[config.mk]
export PLATFORM = asap7
export DESIGN_NAME = lc4_regfile_dump
export DESIGN_NICKNAME = d
export VERILOG_FILES = /design/src/rtl/lc4_regfile_dump_pkg.sv /design/src/rtl/Nbit_reg.sv /design/src/rtl/lc4_next_set_bit.sv /design/src/rtl/lc4_regfile_dump.sv
export SDC_FILE = /design/constraint.sdc
export NUM_CORES = 1
export LEC_CHECK = 0
export BUFFER_PORTS_ARGS = -buffer_cell BUFx2_ASAP7_75t_R
export CAP_MARGIN = 20
export CORE_ASPECT_RATIO = 1.5
export CORE_MARGIN = 1.5
export CORE_UTILIZATION = 30
export CORNER = TC
export DETAILED_ROUTE_END_ITERATION = 10
export SLEW_MARGIN = 15
export SYNTH_ARGS = -nofsm -noshare
export SYNTH_HDL_FRONTEND = slang
export SYNTH_HIERARCHICAL = 1
export SYNTH_MINIMUM_KEEP_SIZE = 0
export SYNTH_SLANG_ARGS = --single-unit
export TNS_END_PERCENT = 30
[constraint.sdc]
# times in ps, capacitances in fF
create_clock -name clk -period 414 [get_ports clk]
set_input_delay 41.4 -clock clk [delete_from_list [all_inputs] [get_ports clk]]
set_output_delay 41.4 -clock clk [all_outputs]
set_load 0.5 [all_outputs]
[src/rtl/lc4_regfile_dump_pkg.sv]
// Shared definitions for the LC4 register-file dump sequencer: state encoding,
// register count and a small mask helper.
package lc4_regfile_dump_pkg;

  localparam int NREGS = 8;

  typedef enum logic [1:0] {
    IDLE = 2'd0,
    LOAD = 2'd1,
    SEND = 2'd2
  } state_t;

  // True when no bit of mask is set strictly above pos.
  function automatic logic none_above(input logic [NREGS-1:0] mask, input logic [2:0] pos);
    logic [NREGS-1:0] sh;
    sh = mask >> pos;
    return (sh[NREGS-1:1] == '0);
  endfunction

endpackage

[src/rtl/Nbit_reg.sv]
// Generic LC4 state register: synchronous reset wins over everything, otherwise
// loads only when both the local and the global write enables are high.
module Nbit_reg #(
  parameter int n = 1,
  parameter logic [n-1:0] r = '0
) (
  input  logic [n-1:0] in,
  output logic [n-1:0] out,
  input  logic         clk,
  input  logic         we,
  input  logic         gwe,
  input  logic         rst
);

  logic [n-1:0] state;

  always_ff @(posedge clk) begin
    if (rst) begin
      state <= r;
    end else if (gwe & we) begin
      state <= in;
    end
  end

  assign out = state;

endmodule

[src/rtl/lc4_next_set_bit.sv]
// Combinational search for the lowest set mask bit above pos; with incl=1 the
// bit at pos itself also qualifies (used to find the first register of a dump).
module lc4_next_set_bit
  import lc4_regfile_dump_pkg::*;
(
  input  logic [NREGS-1:0] mask,
  input  logic [2:0]       pos,
  input  logic             incl,
  output logic [2:0]       nxt,
  output logic             found
);

  always_comb begin
    nxt   = '0;
    found = 1'b0;
    // Descending scan so the last hit written is the lowest qualifying bit.
    for (int k = NREGS - 1; k >= 0; k--) begin
      if (mask[k] && ((3'(k) > pos) || (incl && (3'(k) == pos)))) begin
        nxt   = 3'(k);
        found = 1'b1;
      end
    end
  end

endmodule

[src/rtl/lc4_regfile_dump.sv]
// Read-side sequencer that walks a latched subset of R0..R7 through the rt read
// port and streams the values out on a valid/ready interface.
module lc4_regfile_dump
  import lc4_regfile_dump_pkg::*;
#(
  parameter int n = 16
) (
  input  logic         clk,
  input  logic         rst,
  input  logic         gwe,
  input  logic         i_start,
  input  logic [7:0]   i_mask,
  output logic         o_busy,
  output logic [2:0]   o_rsel,
  input  logic [n-1:0] i_rdata,
  output logic         o_valid,
  input  logic         i_ready,
  output logic [n-1:0] o_data,
  output logic [2:0]   o_idx,
  output logic         o_last,
  output logic         o_done
);

  state_t       state_q, state_d;
  logic [1:0]   state_raw;
  logic [7:0]   mask_q, mask_d;
  logic [2:0]   ptr_q, ptr_d;
  logic         valid_d, last_d, done_d;
  logic [n-1:0] data_d;
  logic [2:0]   idx_d;

  logic [2:0]   first_idx, nxt_idx;
  logic         first_found, nxt_found;
  logic         hs;

  Nbit_reg #(.n(2), .r(IDLE)) state_reg (
    .in(state_d), .out(state_raw), .clk(clk), .we(1'b1), .gwe(gwe), .rst(rst));
  Nbit_reg #(.n(8)) mask_reg (
    .in(mask_d), .out(mask_q), .clk(clk), .we(1'b1), .gwe(gwe), .rst(rst));
  Nbit_reg #(.n(3)) ptr_reg (
    .in(ptr_d), .out(ptr_q), .clk(clk), .we(1'b1), .gwe(gwe), .rst(rst));
  Nbit_reg #(.n(1)) valid_reg (
    .in(valid_d), .out(o_valid), .clk(clk), .we(1'b1), .gwe(gwe), .rst(rst));
  Nbit_reg #(.n(n)) data_reg (
    .in(data_d), .out(o_data), .clk(clk), .we(1'b1), .gwe(gwe), .rst(rst));
  Nbit_reg #(.n(3)) idx_reg (
    .in(idx_d), .out(o_idx), .clk(clk), .we(1'b1), .gwe(gwe), .rst(rst));
  Nbit_reg #(.n(1)) last_reg (
    .in(last_d), .out(o_last), .clk(clk), .we(1'b1), .gwe(gwe), .rst(rst));
  Nbit_reg #(.n(1)) done_reg (
    .in(done_d), .out(o_done), .clk(clk), .we(1'b1), .gwe(gwe), .rst(rst));

  assign state_q = state_t'(state_raw);
  assign o_busy  = (state_q != IDLE);
  assign hs      = o_valid & i_ready;

  // First register of a new request, searched on the live i_mask.
  lc4_next_set_bit first_search (
    .mask(i_mask), .pos(3'd0), .incl(1'b1), .nxt(first_idx), .found(first_found));

  // Next register after the one currently held on the output.
  lc4_next_set_bit next_search (
    .mask(mask_q), .pos(ptr_q), .incl(1'b0), .nxt(nxt_idx), .found(nxt_found));

  always_comb begin
    state_d = state_q;
    mask_d  = mask_q;
    ptr_d   = ptr_q;
    valid_d = o_valid;
    data_d  = o_data;
    idx_d   = o_idx;
    last_d  = o_last;
    done_d  = 1'b0;
    o_rsel  = ptr_q;

    case (state_q)
      IDLE: begin
        o_rsel = 3'd0;
        if (i_start) begin
          if (first_found) begin
            mask_d  = i_mask;
            ptr_d   = first_idx;
            state_d = LOAD;
          end else begin
            done_d = 1'b1;
          end
        end
      end

      LOAD: begin
        data_d  = i_rdata;
        idx_d   = ptr_q;
        valid_d = 1'b1;
        last_d  = ~nxt_found;
        state_d = SEND;
      end

      SEND: begin
        if (hs) begin
          if (!o_last) begin
            // Steer the read port to the next register now so a new word
            // is captured on the same edge that retires the current one.
            o_rsel = nxt_idx;
            data_d = i_rdata;
            idx_d  = nxt_idx;
            ptr_d  = nxt_idx;
            last_d = none_above(mask_q, nxt_idx);
          end else begin
            valid_d = 1'b0;
            last_d  = 1'b0;
            done_d  = 1'b1;
            state_d = IDLE;
          end
        end
      end

      default: begin
        state_d = IDLE;
      end
    endcase
  end

endmodule

[asap7_excerpts/config.mk]
# Excerpt of asap7/config.mk
# A value set with ?= is a default, which the design's own settings replace.
export DONT_USE_CELLS          = *x1p*_ASAP7* *xp*_ASAP7*
export DONT_USE_CELLS          += SDF* ICG*
export PLACE_DENSITY ?= 0.60
export MIN_ROUTING_LAYER       ?= M2
export MIN_CLK_ROUTING_LAYER   ?= M4
export MAX_ROUTING_LAYER       ?= M7
[asap7_excerpts/tech.lef]
# Excerpt of asap7/lef/asap7_tech_1x_201209.lef
LAYER M1
  TYPE ROUTING ;
  DIRECTION VERTICAL ;
  PITCH 0.036 ;
  WIDTH 0.018 ;
END M1
LAYER M2
  TYPE ROUTING ;
  DIRECTION HORIZONTAL ;
  WIDTH 0.018 ;
  PITCH 0.045 0.036 ;
END M2
LAYER M3
  TYPE ROUTING ;
  DIRECTION VERTICAL ;
  PITCH 0.036 ;
  WIDTH 0.018 ;
END M3
LAYER M4
  TYPE ROUTING ;
  DIRECTION HORIZONTAL ;
  PITCH 0.048 ;
  WIDTH 0.024 ;
END M4
LAYER M5
  TYPE ROUTING ;
  DIRECTION VERTICAL ;
  PITCH 0.048 ;
  WIDTH 0.024 ;
END M5
LAYER M6
  TYPE ROUTING ;
  DIRECTION HORIZONTAL ;
  PITCH 0.064 ;
  WIDTH 0.032 ;
END M6
LAYER M7
  TYPE ROUTING ;
  DIRECTION VERTICAL ;
  PITCH 0.064 ;
  WIDTH 0.032 ;
  TYPE ROUTING ;
  DIRECTION VERTICAL ;
END M7
# Excerpt of asap7/lef/asap7sc7p5t_28_R_1x_220121a.lef
SITE asap7sc7p5t
  CLASS CORE ;
  SIZE 0.054 BY 0.270 ;
END asap7sc7p5t
[asap7_excerpts/setRC.tcl]
# Excerpt of asap7/setRC.tcl
# kohm/um and fF/um, for estimates until the routed wires are extracted.
set_layer_rc -layer M2 -resistance 4.62311E-02 -capacitance 1.84542E-01
set_layer_rc -layer M3 -resistance 3.63251E-02 -capacitance 1.53955E-01
set_layer_rc -layer M4 -resistance 2.03083E-02 -capacitance 1.89434E-01
set_layer_rc -layer M5 -resistance 1.93005E-02 -capacitance 1.71593E-01
set_layer_rc -layer M6 -resistance 1.18619E-02 -capacitance 1.76146E-01
set_layer_rc -layer M7 -resistance 1.25311E-02 -capacitance 1.47030E-01
set_wire_rc -signal -resistance 3.23151E-02 -capacitance 1.73323E-01
set_wire_rc -clock -resistance 5.13971E-02 -capacitance 1.44549E-01
[asap7_excerpts/cells.lib]
/* An excerpt, not the whole library; the values are those that the flow read. Cells: for some kinds
   of gate, the type with the most instances after synthesis of run 1. Some cells of the worst setup
   path after layout of run 1 are included. Delay tables are given for some arcs of that path.
   Further tables are examples, with their first few index points only. Units and nominal
   conditions, the same in each file, are given once. Everything else is left out. */
/* asap7/lib/NLDM/asap7sc7p5t_AO_RVT_TT_nldm_211120.lib.gz */
library (asap7sc7p5t_AO_RVT_TT_nldm_211120) {
  delay_model : table_lookup;
  capacitive_load_unit (1,ff);
  leakage_power_unit : "1pW";
  time_unit : "1ps";
  voltage_unit : "1V";
  nom_temperature : 25;
  nom_voltage : 0.7;
  operating_conditions (PVT_0P7V_25C) {
    process : 1;
    temperature : 25;
    voltage : 0.7;
  }
  cell (AOI21x1_ASAP7_75t_R) {
    area : 0.11664;
    leakage_power () {
      value : 126.959;
    }
    pin (Y) {
      direction : output;
      function : "(!A1 * !B) + (!A2 * !B)";
      max_capacitance : 23.04;
    }
    pin (A1) {
      direction : input;
      capacitance : 1.11252;
    }
    pin (A2) {
      direction : input;
      capacitance : 0.963289;
    }
    pin (B) {
      direction : input;
      capacitance : 1.13437;
    }
  }
}
/* asap7/lib/NLDM/asap7sc7p5t_INVBUF_RVT_TT_nldm_220122.lib.gz */
library (asap7sc7p5t_INVBUF_RVT_TT_nldm_211120) {
  cell (INVx1_ASAP7_75t_R) {
    area : 0.04374;
    leakage_power () {
      value : 51.1588;
    }
    pin (Y) {
      direction : output;
      function : "!A";
      max_capacitance : 46.08;
    }
    pin (A) {
      direction : input;
      capacitance : 0.619928;
    }
  }
}
/* asap7/lib/NLDM/asap7sc7p5t_OA_RVT_TT_nldm_211120.lib.gz */
library (asap7sc7p5t_OA_RVT_TT_nldm_211120) {
  lu_table_template (delay_template_7x7_x1) {
    variable_1 : input_net_transition;
    variable_2 : total_output_net_capacitance;
  }
  cell (OA211x2_ASAP7_75t_R) {
    area : 0.11664;
    pin (Y) {
      direction : output;
      function : "(A1 * B * C) + (A2 * B * C)";
      max_capacitance : 92.16;
      timing () {
        related_pin : "A2";
        timing_sense : positive_unate;
        timing_type : combinational;
        cell_fall (delay_template_7x7_x1) {
          index_1 ("5, 10, 20, 40, 80, 160, 320");
          index_2 ("1.44, 2.88, 5.76, 11.52, 23.04, 46.08, 92.16");
          values ( \
            "31.5578, 35.5282, 41.8861, 52.5695, 72.0952, 109.872, 184.95", \
            "32.887, 36.8456, 43.1907, 53.945, 73.4635, 111.245, 186.321", \
            "35.7935, 39.7477, 46.1009, 56.8596, 76.3913, 114.163, 189.254", \
            "42.454, 46.3592, 52.7151, 63.1819, 82.8913, 120.75, 195.743", \
            "53.2941, 57.3994, 63.9327, 74.7721, 94.315, 132.015, 206.982", \
            "68.507, 72.948, 79.8174, 90.9587, 110.754, 148.618, 223.711", \
            "90.3945, 95.163, 102.684, 114.278, 134.36, 172.45, 247.637" \
          );
        }
      }
    }
    pin (A1) {
      direction : input;
      capacitance : 0.488092;
    }
    pin (A2) {
      direction : input;
      capacitance : 0.516908;
    }
    pin (B) {
      direction : input;
      capacitance : 0.393812;
    }
    pin (C) {
      direction : input;
      capacitance : 0.404454;
    }
  }
  cell (OA21x2_ASAP7_75t_R) {
    area : 0.10206;
    leakage_power () {
      value : 177.822;
    }
    pin (Y) {
      direction : output;
      function : "(A1 * B) + (A2 * B)";
      max_capacitance : 92.16;
    }
    pin (A1) {
      direction : input;
      capacitance : 0.554684;
    }
    pin (A2) {
      direction : input;
      capacitance : 0.584891;
    }
    pin (B) {
      direction : input;
      capacitance : 0.572654;
    }
  }
}
/* asap7/lib/NLDM/asap7sc7p5t_SEQ_RVT_TT_nldm_220123.lib */
library (asap7sc7p5t_SEQ_RVT_TT_nldm_220123) {
  lu_table_template (delay_template_7x7) {
    variable_1 : input_net_transition;
    variable_2 : total_output_net_capacitance;
  }
  power_lut_template (passive_power_template_7x1) {
    variable_1 : input_transition_time;
  }
  cell (DFFHQNx1_ASAP7_75t_R) {
    area : 0.2916;
    leakage_power () {
      value : 229.737;
    }
    pin (QN) {
      direction : output;
      function : "IQN";
      max_capacitance : 46.08;
      timing () {
        related_pin : "CLK";
        timing_sense : non_unate;
        timing_type : rising_edge;
        cell_fall (delay_template_7x7) {
          index_1 ("5, 10, 20, 40, 80, 160, 320");
          index_2 ("0.72, 1.44, 2.88, 5.76, 11.52, 23.04, 46.08");
          values ( \
            "45.3965, 50.6291, 58.9449, 71.3712, 92.0028, 130.155, 205.035", \
            "47.1353, 52.3665, 60.6831, 73.1098, 93.7363, 131.906, 206.78", \
            "50.4067, 55.6394, 63.9543, 76.3841, 97.0178, 135.181, 210.049", \
            "56.0443, 61.2689, 69.5821, 82.014, 102.663, 140.816, 215.688", \
            "63.7522, 69.0054, 77.3232, 89.7627, 110.403, 148.556, 223.446", \
            "74.2208, 79.4393, 87.7537, 100.194, 120.85, 159.017, 233.905", \
            "88.24, 93.4425, 101.744, 114.199, 134.848, 173.039, 247.907" \
          );
        }
      }
    }
    pin (CLK) {
      direction : input;
      capacitance : 0.474736;
      internal_power () {
        when : "(!D * !QN)";
        fall_power (passive_power_template_7x1) {
          index_1 ("5, 10");
          values ( \
            "0.573837, 0.570405" \
          );
        }
      }
    }
    pin (D) {
      direction : input;
      capacitance : 0.558822;
    }
    ff (IQN,IQNN) {
      clocked_on : "CLK";
      next_state : "!D";
    }
  }
}
/* asap7/lib/NLDM/asap7sc7p5t_SIMPLE_RVT_TT_nldm_211120.lib.gz */
library (asap7sc7p5t_SIMPLE_RVT_TT_nldm_211120) {
  lu_table_template (delay_template_7x7_x1) {
    variable_1 : input_net_transition;
    variable_2 : total_output_net_capacitance;
  }
  cell (AND2x2_ASAP7_75t_R) {
    area : 0.08748;
    pin (Y) {
      direction : output;
      function : "(A * B)";
      max_capacitance : 92.16;
      timing () {
        related_pin : "A";
        timing_sense : positive_unate;
        timing_type : combinational;
        cell_fall (delay_template_7x7_x1) {
          index_1 ("5, 10, 20, 40, 80, 160, 320");
          index_2 ("1.44, 2.88, 5.76, 11.52, 23.04, 46.08, 92.16");
          values ( \
            "19.9919, 23.1239, 28.4419, 38.1415, 57.0317, 94.551, 169.473", \
            "21.725, 24.9537, 30.1952, 40.002, 58.8645, 96.4032, 171.287", \
            "25.4196, 28.5315, 33.8085, 43.554, 62.4467, 99.9708, 174.893", \
            "32.0602, 35.2617, 40.5906, 50.3558, 69.2527, 106.786, 181.715", \
            "42.0096, 45.4473, 51.0381, 60.9304, 79.8153, 117.313, 192.227", \
            "56.0245, 59.8294, 65.762, 75.786, 94.7709, 132.358, 207.182", \
            "75.3548, 79.7091, 86.2756, 96.7841, 115.751, 153.2, 228.1" \
          );
        }
      }
    }
    pin (A) {
      direction : input;
      capacitance : 0.483326;
    }
    pin (B) {
      direction : input;
      capacitance : 0.526322;
    }
  }
  cell (AND3x1_ASAP7_75t_R) {
    area : 0.08748;
    leakage_power () {
      value : 100.76;
    }
    pin (Y) {
      direction : output;
      function : "(A * B * C)";
      max_capacitance : 46.08;
    }
    pin (A) {
      direction : input;
      capacitance : 0.589755;
    }
    pin (B) {
      direction : input;
      capacitance : 0.553015;
    }
    pin (C) {
      direction : input;
      capacitance : 0.55229;
    }
  }
}
# The excerpt's cells in the synthesized netlist of run 1
# lib_cell n total_area_um2
set synth_cell_usage {}
lappend synth_cell_usage {INVx1 66 2.887}
lappend synth_cell_usage {OA21x2 47 4.797}
lappend synth_cell_usage {AOI21x1 44 5.132}
lappend synth_cell_usage {AND3x1 42 3.674}
lappend synth_cell_usage {DFFHQNx1 35 10.206}
lappend synth_cell_usage {AND2x2 31 2.712}
lappend synth_cell_usage {OA211x2 9 1.050}
lappend synth_cell_usage {{types not in the excerpt (27)} 126 13.647}
lappend synth_cell_usage {total 400 44.104}

# Slew, load and delay along the final worst setup path of run 1
# Loads are pin plus wire capacitance. Wire resistance can move a delay away from a plain table lookup.
dict set report layout_launch {
  path_type {register to output}
  launch_clock_arrival_ps 56.5
}
# lib_cell pins edge_in_out wire_delay_in_ps input_slew_ps fanout output_load_fF arc_delay_ps
set layout_path_arcs {}
lappend layout_path_arcs {DFFHQNx1 {CLK to QN} {rise to fall} 0.0 23.5 2 2.55 62.9}
lappend layout_path_arcs {INVx2 {A to Y} {fall to rise} 0.2 33.2 6 5.31 24.1}
lappend layout_path_arcs {NAND2x1 {A to Y} {rise to fall} 0.5 31.0 3 2.46 18.3}
lappend layout_path_arcs {OR3x1 {C to Y} {fall to fall} 0.2 23.2 1 0.59 31.1}
lappend layout_path_arcs {OA211x2 {B to Y} {fall to fall} 0.1 11.0 1 0.53 34.6}
lappend layout_path_arcs {OA211x2 {A2 to Y} {fall to fall} 0.0 12.4 1 0.72 31.6}
lappend layout_path_arcs {OA21x2 {A2 to Y} {fall to fall} 0.1 12.9 4 3.12 29.9}
lappend layout_path_arcs {AND2x2 {A to Y} {fall to fall} 0.2 17.3 2 1.60 24.7}
lappend layout_path_arcs {AO21x1 {B to Y} {fall to fall} 0.2 10.6 2 1.83 26.6}
lappend layout_path_arcs {BUFx2 {A to Y} {fall to fall} 0.2 17.6 1 0.70 21.4}
dict set report layout_path_end {
  arrival_ps 363.3
  t_required_ps 372.6
  setup_slack_ps 9.3
}

==> results.md, run 1 <==
- Once the floorplan was initialized, standard cells occupied 30.6% of the core.
- Measured in cells, the most critical reg-to-reg path has a length of 11.
- VDD sags by at most 1.67 mV.
- The final-report max-slew violation count was 0.
- The layout-stage area growth over the synthesis result is 19.8%.
- TritonCTS built the clock tree.
- The total wire length after detailed routing is 937 um.
- The number of standard-cell rows in the floorplan is 54.
- Sorting the synthesized cells by how often they occur yields INVx1, OA21x2, AOI21x1, AND3x1, DFFHQNx1.
- The post-layout worst setup margin is just over 9 ps.
- The number of instances in the synthesized netlist is 400.
- The HPWL after detailed placement is 758 um.
- Once placement completed, the tool counted placed cells totaling 599.
- Yosys attributes the largest share of cell area to DFFHQNx1, AOI21x1, OA21x2, AND3x1, INVx1.
- The synthesized netlist occupies a cell area of 44.1 um^2.
- The critical path contains buffers and inverters numbering 2 combined.
- The path with the worst hold slack has its endpoint at done_reg/out.
- The run finished with clean final reports.
- Clock tree synthesis selected as its root buffer the cell BUFx4.
- For the final routed database, the setup TNS stands at 0 ps.
- The largest stage delay on the critical path is approximately 63 ps.
- For this design the top-level I/O count stands at 55.
- The finished layout holds a little over 600 standard cells, fillers aside.
- The fraction of post-synthesis cell area in the top cell type by area is 23.1%.
- The final number of hold-violating endpoints is 0.
- The minimum setup slack after placement is between 10 and 15 ps.
- The H-tree generated during clock tree synthesis spans 2 levels.
- The capturing point of the worst reg2reg path is last_reg/out.
- The filler cells instantiated in the layout total 776.
- For this run, the leading register cell type out of synthesis is DFFHQNx1.
- The type of the tightest min-delay check is input pin to flip-flop.
- Counting flops and latches in the post-synthesis netlist gives 35.
- The clock drives 35 sinks.
- The sequential cell area is 10.2 um^2.
- The sequential-to-total area share from yosys stat is 23.1%.
- STA classifies the critical path endpoint as an output pin.
- The depth of the worst hold-timing path is 3.
- Of all cell types, the one taking the most synthesized area is DFFHQNx1.
- The remaining routing DRC violations is 0.
- The wire length of the first global-routing pass is 1540 um.
- At the later pin of the worst-skew pair, clock insertion delay measures between 50 and 60 ps.
- The final weighted congestion of routability-driven global placement is 0.541.
- After clock tree synthesis, the clock-pin slew on the worst setup and hold paths is between 20 and 25 ps.
- The number of buffers added by the clock tree synthesis step is 5.
- The total congestion overflow is 0.
- Cells fill 36.7% of the core in the end.
- The critical-path maximum fanout is 6.
- In the final layout, the share of cells above drive strength 1 is a little under two fifths.
- After synthesis, the mean cell area works out to 0.110 um^2.
- Measured along the y axis, the die boundary spans 17.9 um.
- After layout, the minimum clock period comes to between 400 and 500 ps.
- The signal on the critical path passes through INVx2 -> NAND2x1 -> OR3x1 -> OA211x2 -> OA211x2 -> OA21x2 -> AND2x2 -> AO21x1 -> BUFx2.
- The reported leakage power is 50.5 nW.
- After synthesis, the share of flip-flops with an asynchronous set or reset is 0%.
- Across the run, the number of max-cap violations was 0.
- The total number of vias is 3556.
- The first-pass detailed-route iteration total is 4.
- Among the stages of the critical path, the cell type that occurs most often is OA211x2.
- The critical path is of the flip-flop to output pin type.
- The die outline width is 12.9 um.
- The slew at the pin closest to its max-slew limit is around 170 ps.
- The die outline area is 230 um^2.
- The worst pin sits at a relative slew slack of 47.7%.
- Counting along the longest clock path gives a buffer depth of 2.
- The startpoint identified for the worst hold timing path is rst.
- The largest net degree at the start of global routing is 71.
- Global routing used ~5% of the available tracks.
- After detailed routing, the number of vias per cell comes to 5.83.
- The area of the multi-input gates is 28.1 um^2.
- The detail-routed net length per standard cell is 1.54 um.
- The cell with the most instances after synthesis is INVx1.
- STA puts the critical path data required time at around 370 ps.
- Setup repair after global routing left no endpoint under its margin.
- The via count of the first global-routing pass is 3376.
- The largest individual stage delay along the critical path comes from the cell DFFHQNx1.
- The kind of cell with the highest combined delay on the critical path is compound AO/OA/AOI/OAI gates.
- The total power divided by cell area is 4900 nW/um^2.
- 0 antenna diodes ended up in the layout.
- The netlist uses 34 different library cells.
- The initial DRC count is 51.
- The detail route stage leaves a number of antenna-violating nets equal to 0.
- The worst setup path is launched from a flip-flop.
- The maximum clock rate is roughly 2500 MHz.
- The startpoint identified for the worst register-to-register timing path is ptr_reg/out[1].
- The worst register-to-register path has a setup slack of 30 ps.
- The Yosys step of the flow raised between 40 and 50 warnings.
- The core region area is ~140 um^2.
- Setup violations remaining at the end of the flow were counted as 0.
- The number of buffers added on ports is 54.
- For this run, the post-layout net count is between 500 and 600.
- The clock arrives with around 3.1 ps of skew.
- After layout, the worst path uses 97.8% of the clock period.
- STA puts the critical path data arrival time at 363 ps.
-- placed cells by master, fill, tap and decap left out, types with 5 or more instances in the layout --
cell and n:
NOR2x1 5, OA21x2 47, AND3x1 42, BUFx4 5, INVx1 63, TIELOx1 17, OA22x2 5, DFFHQNx1 35
AND2x2 31, TIEHIx1 35, AO21x2 7, AO21x1 32, OA211x2 9, BUFx3 7, AOI21x1 44, AO22x1 7
BUFx2 54, NAND2x1 14, OR3x1 7
-- worst max path at each step --
stage                         start      endpoint  slack [ps]  depth (start not counted)
floorplan           mask_reg/out[5]  last_reg/out          22                         11
global placement     ptr_reg/out[2]  last_reg/out          19                         12
detailed placement   ptr_reg/out[2]  last_reg/out          14                         12
CTS                  ptr_reg/out[2]     o_rsel[0]           5                          9
global route         ptr_reg/out[2]     o_rsel[0]         0.5                          9
finish               ptr_reg/out[2]     o_rsel[0]           9                          9
-- flip-flops by register name (all words and copies together), names as in the netlist --
name / count
data_reg/out: 16
mask_reg/out: 8
idx_reg/out: 3
ptr_reg/out: 3
state_reg/out: 2
done_reg/out: 1
last_reg/out: 1
valid_reg/out: 1
-- worst register-to-register path, stage by stage, from the launching register on --
cell      delay, ps
DFFHQNx1         57
INVx1            22
INVx1            21
OA211x2          45
OA22x2           30
OA21x2           30
AO22x1           27
OA211x2          36
OA211x2          37
AO221x2          35
AND3x1           16
OA21x2           24
-- power breakdown --
group          total (mW)  internal, mW  switching, mW
clock network      0.0861        0.0478         0.0383
registers           0.104         0.103        0.00157
logic              0.0685        0.0304         0.0381
total               0.259         0.181         0.0779
-- per-stage QoR --
stage | instance area, um^2 | hold slack, ps | power (mW)
3_5_place_dp | 51.4 | 71.5 | 0.176
4_1_cts | 52.5 | 20.9 | 0.260
6_report | 52.8 | 22.8 | 0.259
2_1_floorplan | 46.3 | 49.3 | 0.168
5_1_grt | 52.8 | 21.7 | 0.268
3_3_place_gp | 51.4 | 71.8 | 0.175
-- timing repair --
item | 4_1_cts | 5_1_grt
hold endpoints to repair | 0 | 0
pin swaps | 0 | 0
resized for setup | 2 | 1
endpoints found under the setup margin | 1 | 1
setup buffers | 0 | 3
hold buffers | 0 | 0
-- per-layer routing --
metal	share of wire, %	routed length, um	vias to the layer above	global-route usage (%)
M4	8.4	79	25	1.91
M2	37	344	1875	9.67
M1	-	-	1522	-
M3	52	489	134	11.1
M7	0	0	-	0
M5	2.3	22	0	1.42
M6	0	0	0	0
-- cell type report --
class	instances	area share, %
timing repair buffer	62	8.89
sequential	35	19.3
clock buffer	6	1.79
multi-input combinational	275	53.2
tie	52	4.31
clock inverter	2	0.276
tap	108	5.96
inverter	70	6.24
-- cells by family after synthesis --
family                     Yosys count  share of synthesized area (%)
adders and majority gates            4                           1.19
AOI/OAI and AO/OA                  162                           39.9
and+or+nand+nor                    109                           22.6
DFF                                 35                           23.1
buffers and inverters               88                           12.9
other                                2                          0.198
Note: power is estimated with default switching activity, not from simulation.
==> run 2, diff against run 1 <==
Settings changed: ABC_CLOCK_PERIOD_IN_PS set to 414, CORE_UTILIZATION 30 to 55, GPL_TIMING_DRIVEN set to 0, PLACE_DENSITY set to 0.79.
==> results.md, run 2 (synthesis gave the netlist of run 1 again) <==
- The total power divided by cell area was 4640 nW/um^2 (-5.4%).
- The detailed placer's ending HPWL is 765 um (+0.96%).
- The minimum period implied by the final worst setup slack came to 405 ps (+0.745 ps).
- Leaving out fill and tap cells, the most frequent cells in the layout are INVx1, BUFx2, OA21x2.
- The slew at the pin closest to its max-slew limit was 108 ps (-59.7 ps).
- The detail-routed net length per standard cell came to 1.57 um (+2.1%).
- The share of total power in sequential cells came to 42.1% (+1.8 points).
- The total number of nets in the final design is 541 (+2.1%).
- The y dimension of the die is 14.0 um (-22%).
- The total of fill cells in the finished design was 501 (-35%).
- The remaining routing DRC violations is 0 (unchanged).
- The max capacitance violation total is 0 (unchanged).
- The final-report max-slew violation count is 0 (unchanged).
- The fraction of power spent switching nets is 30.0% (-0.082 points).
- The flow ran to the end, and the final reports show no timing, DRC or antenna violations.
- The required time at the endpoint of the critical path is 373 ps (about the same).
- The overall fraction of global-route tracks in use is 8.02% (+3.0 points).
- The total number of vias is 3590 (+0.96%).
- The minimum setup slack after placement is 1.16 ps (-13.2 ps).
- The depth of the worst hold-timing path was 3 (unchanged).
- The part of the power in combinational logic is 29.7% (+3.3 points).
- The worst voltage drop across the vdd grid is 1.50 mV (-9.9%).
- The reported leakage power is 53.7 nW (+6.2%).
- The share of the core filled with cells in the final layout was 68.1% (+31 points).
- The number of buffers added by the clock tree synthesis step is 5 (unchanged).
- The cell count of the worst reg-to-reg path is 11 (unchanged).
- The number of levels the H-tree was split into was 2 (unchanged).
- The worst clock skew on the final layout is 2.83 ps (-0.314 ps).
- The worst max-slew margin expressed relative to the limit is 66.3% (+19 points).
- The I/O pin total was 55 (unchanged).
- The die outline width is 10.3 um (-20%).
- The total wire length after detailed routing came to 928 um (-0.96%).
- Setup repair after global routing could not meet its margin everywhere.
- The layout-stage area growth over the synthesis result is 21.5%.
- The share of power burned in the clock network was 28.2% (-5.1 points).
- The final weighted congestion of routability-driven global placement came to 0.558 (+3.0%).
- The largest net degree at the start of global routing is 21 (-70%).
- The clock tree from TritonCTS is done.
- The die outline area is 144 um^2 (-37%).
- The cell at the root of the clock tree is BUFx4.
- The total congestion overflow is 0 (unchanged).
- The critical path endpoint category is an output pin.
- In this design, the critical path's most frequently occurring cell is OA211x2.
- The via count normalized by instance count is 6.06 (+4.0%).
- The first-pass detailed-route iteration total is 4 (unchanged).
- The largest stage delay on the critical path is 63 ps (about the same).
- The initial DRC count is 52 (+2.0%).
- The data arrival time at the worst-slack endpoint is 364 ps (about the same).
- The final number of hold-violating endpoints is 0 (unchanged).
- The part of the cycle the worst path needs is 97.9% (+0.18 points).
- The core region area is 78.7 um^2 (-45%).
- The clock-pin slew on the worst setup and hold paths was 22 ps (-2 ps).
- The number of clock sinks is 35 (unchanged).
- The number of standard-cell rows in the floorplan is 40 (-26%).
- The wire length of the first global-routing pass was 1540 um (about the same).
- The hold buffer count at CTS is 0 (unchanged).
- The internal power summed over all cells is 0.174 mW (-3.9%).
- The post-layout worst setup margin was 8.52 ps (-0.745 ps).
- The clock latency on the worst-skew pair was 55 ps (-2 ps).
- The type of the tightest min-delay check is input pin to flip-flop.
- The initial core utilization is 56.0% (+25 points).
- The critical-path maximum fanout came to 8 (+2).
- The class of the most critical setup path is flip-flop to output pin.
- The number of buffers added on ports came to 54 (unchanged).
- The library cell used most frequently in the layout, excluding fill and tap cells, is INVx1.
- The fraction of final layout cells sized beyond drive strength 1 came to 39.3% (+2.0 points).
- The signal on the critical path passes through INVx2 -> NAND2x1 -> OR3x1 -> OA211x2 -> OA211x2 -> OA21x2 -> AND2x2 -> AO21x1 -> BUFx2.
- The number of flip-flops in the largest register is 16 (unchanged).
- Among all stages on the critical path, the largest delay is contributed by DFFHQNx1.
- The critical path startpoint category is a flip-flop.
- The maximum clock rate came to 2470 MHz (-0.18%).
- The diode insertion count for antenna repair is 0 (unchanged).
- The worst-case clock buffer depth is 2 (unchanged).
- The net switching power figure is 0.0746 mW (-4.2%).
- The number of nets with antenna violations after detailed routing is 0 (unchanged).
- The count of endpoints failing setup in the final report came to 0 (unchanged).
- The via count of the first global-routing pass is 3512 (+4.0%).
[run 2: final timing paths]
path                    from               to  slack (ps)
min reg2reg  data_reg/out[4]  data_reg/out[4]          72
max           ptr_reg/out[2]        o_rsel[0]           9
min                      rst     done_reg/out          23
max reg2reg  mask_reg/out[5]     last_reg/out          15
[run 2: cell type report]
cell class | instances | area, um^2 | share of cell area [%]
flip-flops and latches | 35 | 10.2 | 19.0
plain buffers | 18 | 2.45 | 4.57
multi-input cells | 275 | 28.1 | 52.4
inverters | 70 | 3.37 | 6.28
repair buffers | 55 | 4.02 | 7.51
well taps | 80 | 2.33 | 4.35
clock buffers | 7 | 0.831 | 1.55
tie cells | 52 | 2.27 | 4.24
[run 2: critical path: cells and delay by family (launching register included)]
| family | cells | cell delay (ps) |
|---|---|---|
| AOI/OAI and AO/OA | 4 | 121 |
| and+or+nand+nor | 3 | 75 |
| DFF | 1 | 63 |
| buffers and inverters | 2 | 49 |
[run 2: power by group through the flow]
stage               clock [mW]  sequential (mW)  combinational [mW]
floorplan                    0            0.109              0.0591
global placement             0            0.109              0.0719
detailed placement           0            0.109              0.0724
CTS                     0.0708            0.105              0.0729
global route            0.0736            0.105              0.0776
finish                  0.0701            0.105              0.0739
[run 2: repair_timing]
| item | 4_1_cts | 5_1_grt |
|---|---|---|
| endpoints found under the setup margin | 2 | 3 |
| endpoints found under the hold margin | 0 | 0 |
| pin swaps | 0 | 0 |
| setup buffers | 1 | 0 |
| gates resized for setup | 5 | 3 |
[run 2: routing by layer]
layer,vias up,wire [um],track usage [%]
M1,1543,-,-
M2,1875,314,13.7
M3,134,528,19.8
M4,38,44,1.81
M5,0,40,2.94
M6,0,0,0
M7,-,0,0
[run 2: per-stage QoR]
| step | hold slack (ps) | instance area, um^2 | power (mW) | setup TNS (ps) | std cells |
|---|---|---|---|---|---|
| floorplan | 49.3 | 46.3 | 0.168 | 0 | 450 |
| global placement | 71.5 | 52.6 | 0.180 | 0 | 584 |
| detailed placement | 72.1 | 52.6 | 0.181 | 0 | 584 |
| CTS | 22.1 | 53.6 | 0.248 | 0 | 592 |
| global route | 22.1 | 53.6 | 0.256 | -3.49 | 592 |
| finish | 22.8 | 53.6 | 0.249 | 0 | 592 |
==> run 3, diff against run 2 <==
Settings changed: CTS_BUF_LIST set to BUFx4_ASAP7_75t_R BUFx8_ASAP7_75t_R, PLACE_DENSITY 0.79 to 0.82, SYNTH_HIERARCHICAL 1 to not set, SYNTH_MINIMUM_KEEP_SIZE 0 to not set.
==> results.md, run 3 <==
- The reported leakage power was 32.7 nW (-39%).
- In the synthesized netlist, the cells that appear most often are INVx1, NAND2x1, OA211x2, DFFHQNx1, AO21x1.
- The data arrival time at the worst-slack endpoint came to 344 ps (-20 ps).
- The hold buffer count at CTS came to 0 (unchanged).
- The total of fill cells in the finished design is 289 (-42%).
- Leaving out fill and tap cells, the most frequent cells in the layout are BUFx2, INVx1, NAND2x1, OA211x2, DFFHQNx1.
- The slew at the pin closest to its max-slew limit is 70.7 ps (-37.0 ps).
- The post-cts resize count is 0 (-5).
- The die outline area is 105 um^2 (-27%).
- The core region area is 50.4 um^2 (-36%).
- The part of the cycle the worst path needs is 93.1% (-4.9 points).
- The overall fraction of global-route tracks in use is 7.08% (-0.93 points).
- STA classifies the critical path startpoint as a flip-flop.
- The cell at the root of the clock tree is BUFx4.
- On the critical path, the stage with the largest delay is an instance of DFFHQNx1.
- The worst flop-to-flop path startpoint is state_reg.out[1].
- The total wire length after detailed routing came to 597 um (-36%).
- The worst max-slew margin expressed relative to the limit is 77.9% (+12 points).
- The worst voltage drop across the vdd grid is 4.49 mV (+200%).
- The sequential-to-total area share from yosys stat is 34.6% (+11 points).
- The final-report max-slew violation count is 0 (unchanged).
- The hold path startpoint is rst.
- The overall power of the completed layout was 0.223 mW (-10%).
- The number of flip-flops in the largest register is 16 (unchanged).
- The wire length of the first global-routing pass is 967 um (-37%).
- The count of endpoints failing setup in the final report is 0 (unchanged).
- The number of standard-cell rows in the floorplan is 32 (-20%).
- The placed instance count is 357 (-39%).
- The class of the most critical setup path is flip-flop to output pin.
- The initial DRC count was 59 (+13%).
- TritonCTS built the clock tree.
- The I/O pin total is 55 (unchanged).
- The critical-path maximum fanout is 7 (-1).
- The signal on the critical path passes through BUFx6f -> INVx1 -> OA21x2 -> OAI22x1 -> AO221x2 -> OA211x2 -> AO21x1 -> BUFx2.
- The run finished with clean final reports.
- The leading cell type in the layout, fill and taps excluded is BUFx2.
- The fraction of registers with async set or reset after synthesis is 0% (unchanged).
- The fraction of post-synthesis cell area in the top cell type by area is 34.6% (+11 points).
- The detailed placer's ending HPWL is 488 um (-36%).
- The M4 layer wire length in the routed design is 50 um (+14%).
- STA classifies the critical path endpoint as an output pin.
- The most used flip-flop cell after synthesis is DFFHQNx1.
- The M3 wire length was 309 um (-41%).
- The worst hold path belongs to the class input pin to flip-flop.
- The number of buffers added by the clock tree synthesis step was 5 (unchanged).
- The detail-routed net length per standard cell is 1.64 um (+4.6%).
- The via count of the first global-routing pass is 2177 (-38%).
- The clock-pin slew on the worst setup and hold paths came to 21 ps (about the same).
- The largest net degree at the start of global routing is 11 (-48%).
- The most critical setup path has its startpoint at ptr_reg.out[0].
- The total power divided by cell area is 6370 nW/um^2 (+37%).
- The number of levels the H-tree was split into is 2 (unchanged).
- Compared with the post-synthesis result, the final layout area differs by 22.2%.
- The y dimension of the die is 11.8 um (-15%).
- The worst-case clock buffer depth is 2 (unchanged).
- The synthesized netlist net count is 269.
- The minimum period implied by the final worst setup slack is 385 ps (-20.2 ps).
- INVx1 is the most common cell in the netlist.
- The diode insertion count for antenna repair is 0 (unchanged).
- The minimum setup slack after placement is 92.0 ps (+90.9 ps).
- The remaining routing DRC violations came to 0 (unchanged).
- The fraction of final layout cells sized beyond drive strength 1 was 44.7% (+5.4 points).
- The post-layout worst setup margin is 28.7 ps (+20.2 ps).
- The number of instances in the synthesized netlist is 240 (-40%).
- The worst clock skew on the final layout is 3.46 ps (+0.633 ps).
- The unique cell type count in the Yosys netlist came to 26 (-24%).
- The die outline width is 8.89 um (-14%).
- The clock latency on the worst-skew pair is 55 ps (about the same).
- The number of storage elements in the synthesis netlist came to 34 (-2.9%).
- The max capacitance violation total is 0 (unchanged).
- The required time at the endpoint of the critical path was 373 ps (about the same).
- The number of clock sinks is 34 (-2.9%).
- The via count normalized by instance count is 6.16 (+1.6%).
- The maximum clock rate came to 2600 MHz (+5.2%).
- The M2 routed wirelength after detailed routing came to 209 um (-33%).
- The largest stage delay on the critical path is 55 ps (-8 ps).
- The number of nets with antenna violations after detailed routing is 0 (unchanged).
- The final number of hold-violating endpoints is 0 (unchanged).
- The total congestion overflow is 0 (unchanged).
- By area the synthesized netlist is led by DFFHQNx1, OA211x2, NAND2x1, AO21x1, INVx1.
- The cell type with the largest total area after synthesis is DFFHQNx1.
- The count of buffers added by post-CTS timing repair for setup was 0 (-1).
- The number of warnings issued by yosys is 1 (-98%).
- The initial core utilization is 56.8% (+0.81 points).
- The summed negative setup slack over all endpoints came to 0 ps (unchanged).
- The first-pass detailed-route iteration total is 3 (-1).
- The total number of nets in the final design is 329 (-39%).
- The worst hold-check slack is 1.41 ps (-21.3 ps).
- The cell area after synthesis came to 28.6 um^2 (-35%).
- The total number of vias is 2242 (-38%).
- Setup repair after global routing left no endpoint under its margin.
- The final weighted congestion of routability-driven global placement came to 0.549 (-1.6%).
- The filler-free cell count of the finished design was 364 (-39%).
- The number of buffers added on ports is 53 (-1.9%).
- The post-synthesis area per instance is 0.119 um^2 (+8.2%).
-- run 3: logic make-up (layout without fill, tap and decap cells) --
| kind of cell | count (synthesis) | in the layout | synth area share, % |
|---|---|---|---|
| buffers and inverters | 53 | 113 | 11.2 |
| DFF | 34 | 34 | 34.6 |
| AOI/OAI and AO/OA | 87 | 87 | 33.0 |
| and+or+nand+nor | 66 | 66 | 21.2 |
-- run 3: metal layers --
metal  global-route usage (%)  part of all wire (%)
M5                       2.31                   4.7
M2                       13.3                    35
M4                       2.64                   8.4
M7                          0                     0
M6                          0                     0
M3                       15.9                    52
-- run 3: worst max-delay path, delay by kind of cell, from the launching register on --
family / cells / cell delay (ps)
flops: 1 / 55
compound gates: 5 / 159
buf+inv: 3 / 73
-- run 3: layout make-up --
cell class / instances / area (um^2) / area share, %
multi-input cells: 153 / 15.5 / 44.4
flip-flops and latches: 34 / 9.91 / 28.3
plain buffers: 15 / 1.53 / 4.38
well taps: 64 / 1.87 / 5.33
clock inverters: 2 / 0.117 / 0.333
inverters: 38 / 1.66 / 4.75
repair buffers: 53 / 3.86 / 11.0
clock buffers: 5 / 0.510 / 1.46
-- run 3: stage by stage --
step	utilization [%]	area, um^2
2_1_floorplan	-	28.6
3_3_place_gp	68.2	34.4
3_5_place_dp	68.2	34.4
4_1_cts	69.4	35.0
5_1_grt	69.4	35.0
6_report	69.4	35.0
-- run 3: worst paths after layout --
path                     to  slack [ps]  cells after the start
max reg2reg  idx_reg.out[0]          98                      9
min reg2reg   valid_reg.out          66                      2
max               o_rsel[0]          29                      8
min           valid_reg.out           1                      2
-- run 3: power breakdown --
| group | switching (mW) | internal (mW) | total (mW) |
|---|---|---|---|
| clock | 0.0317 | 0.0231 | 0.0548 |
| sequential | 0.00458 | 0.104 | 0.109 |
| combinational | 0.0277 | 0.0311 | 0.0588 |
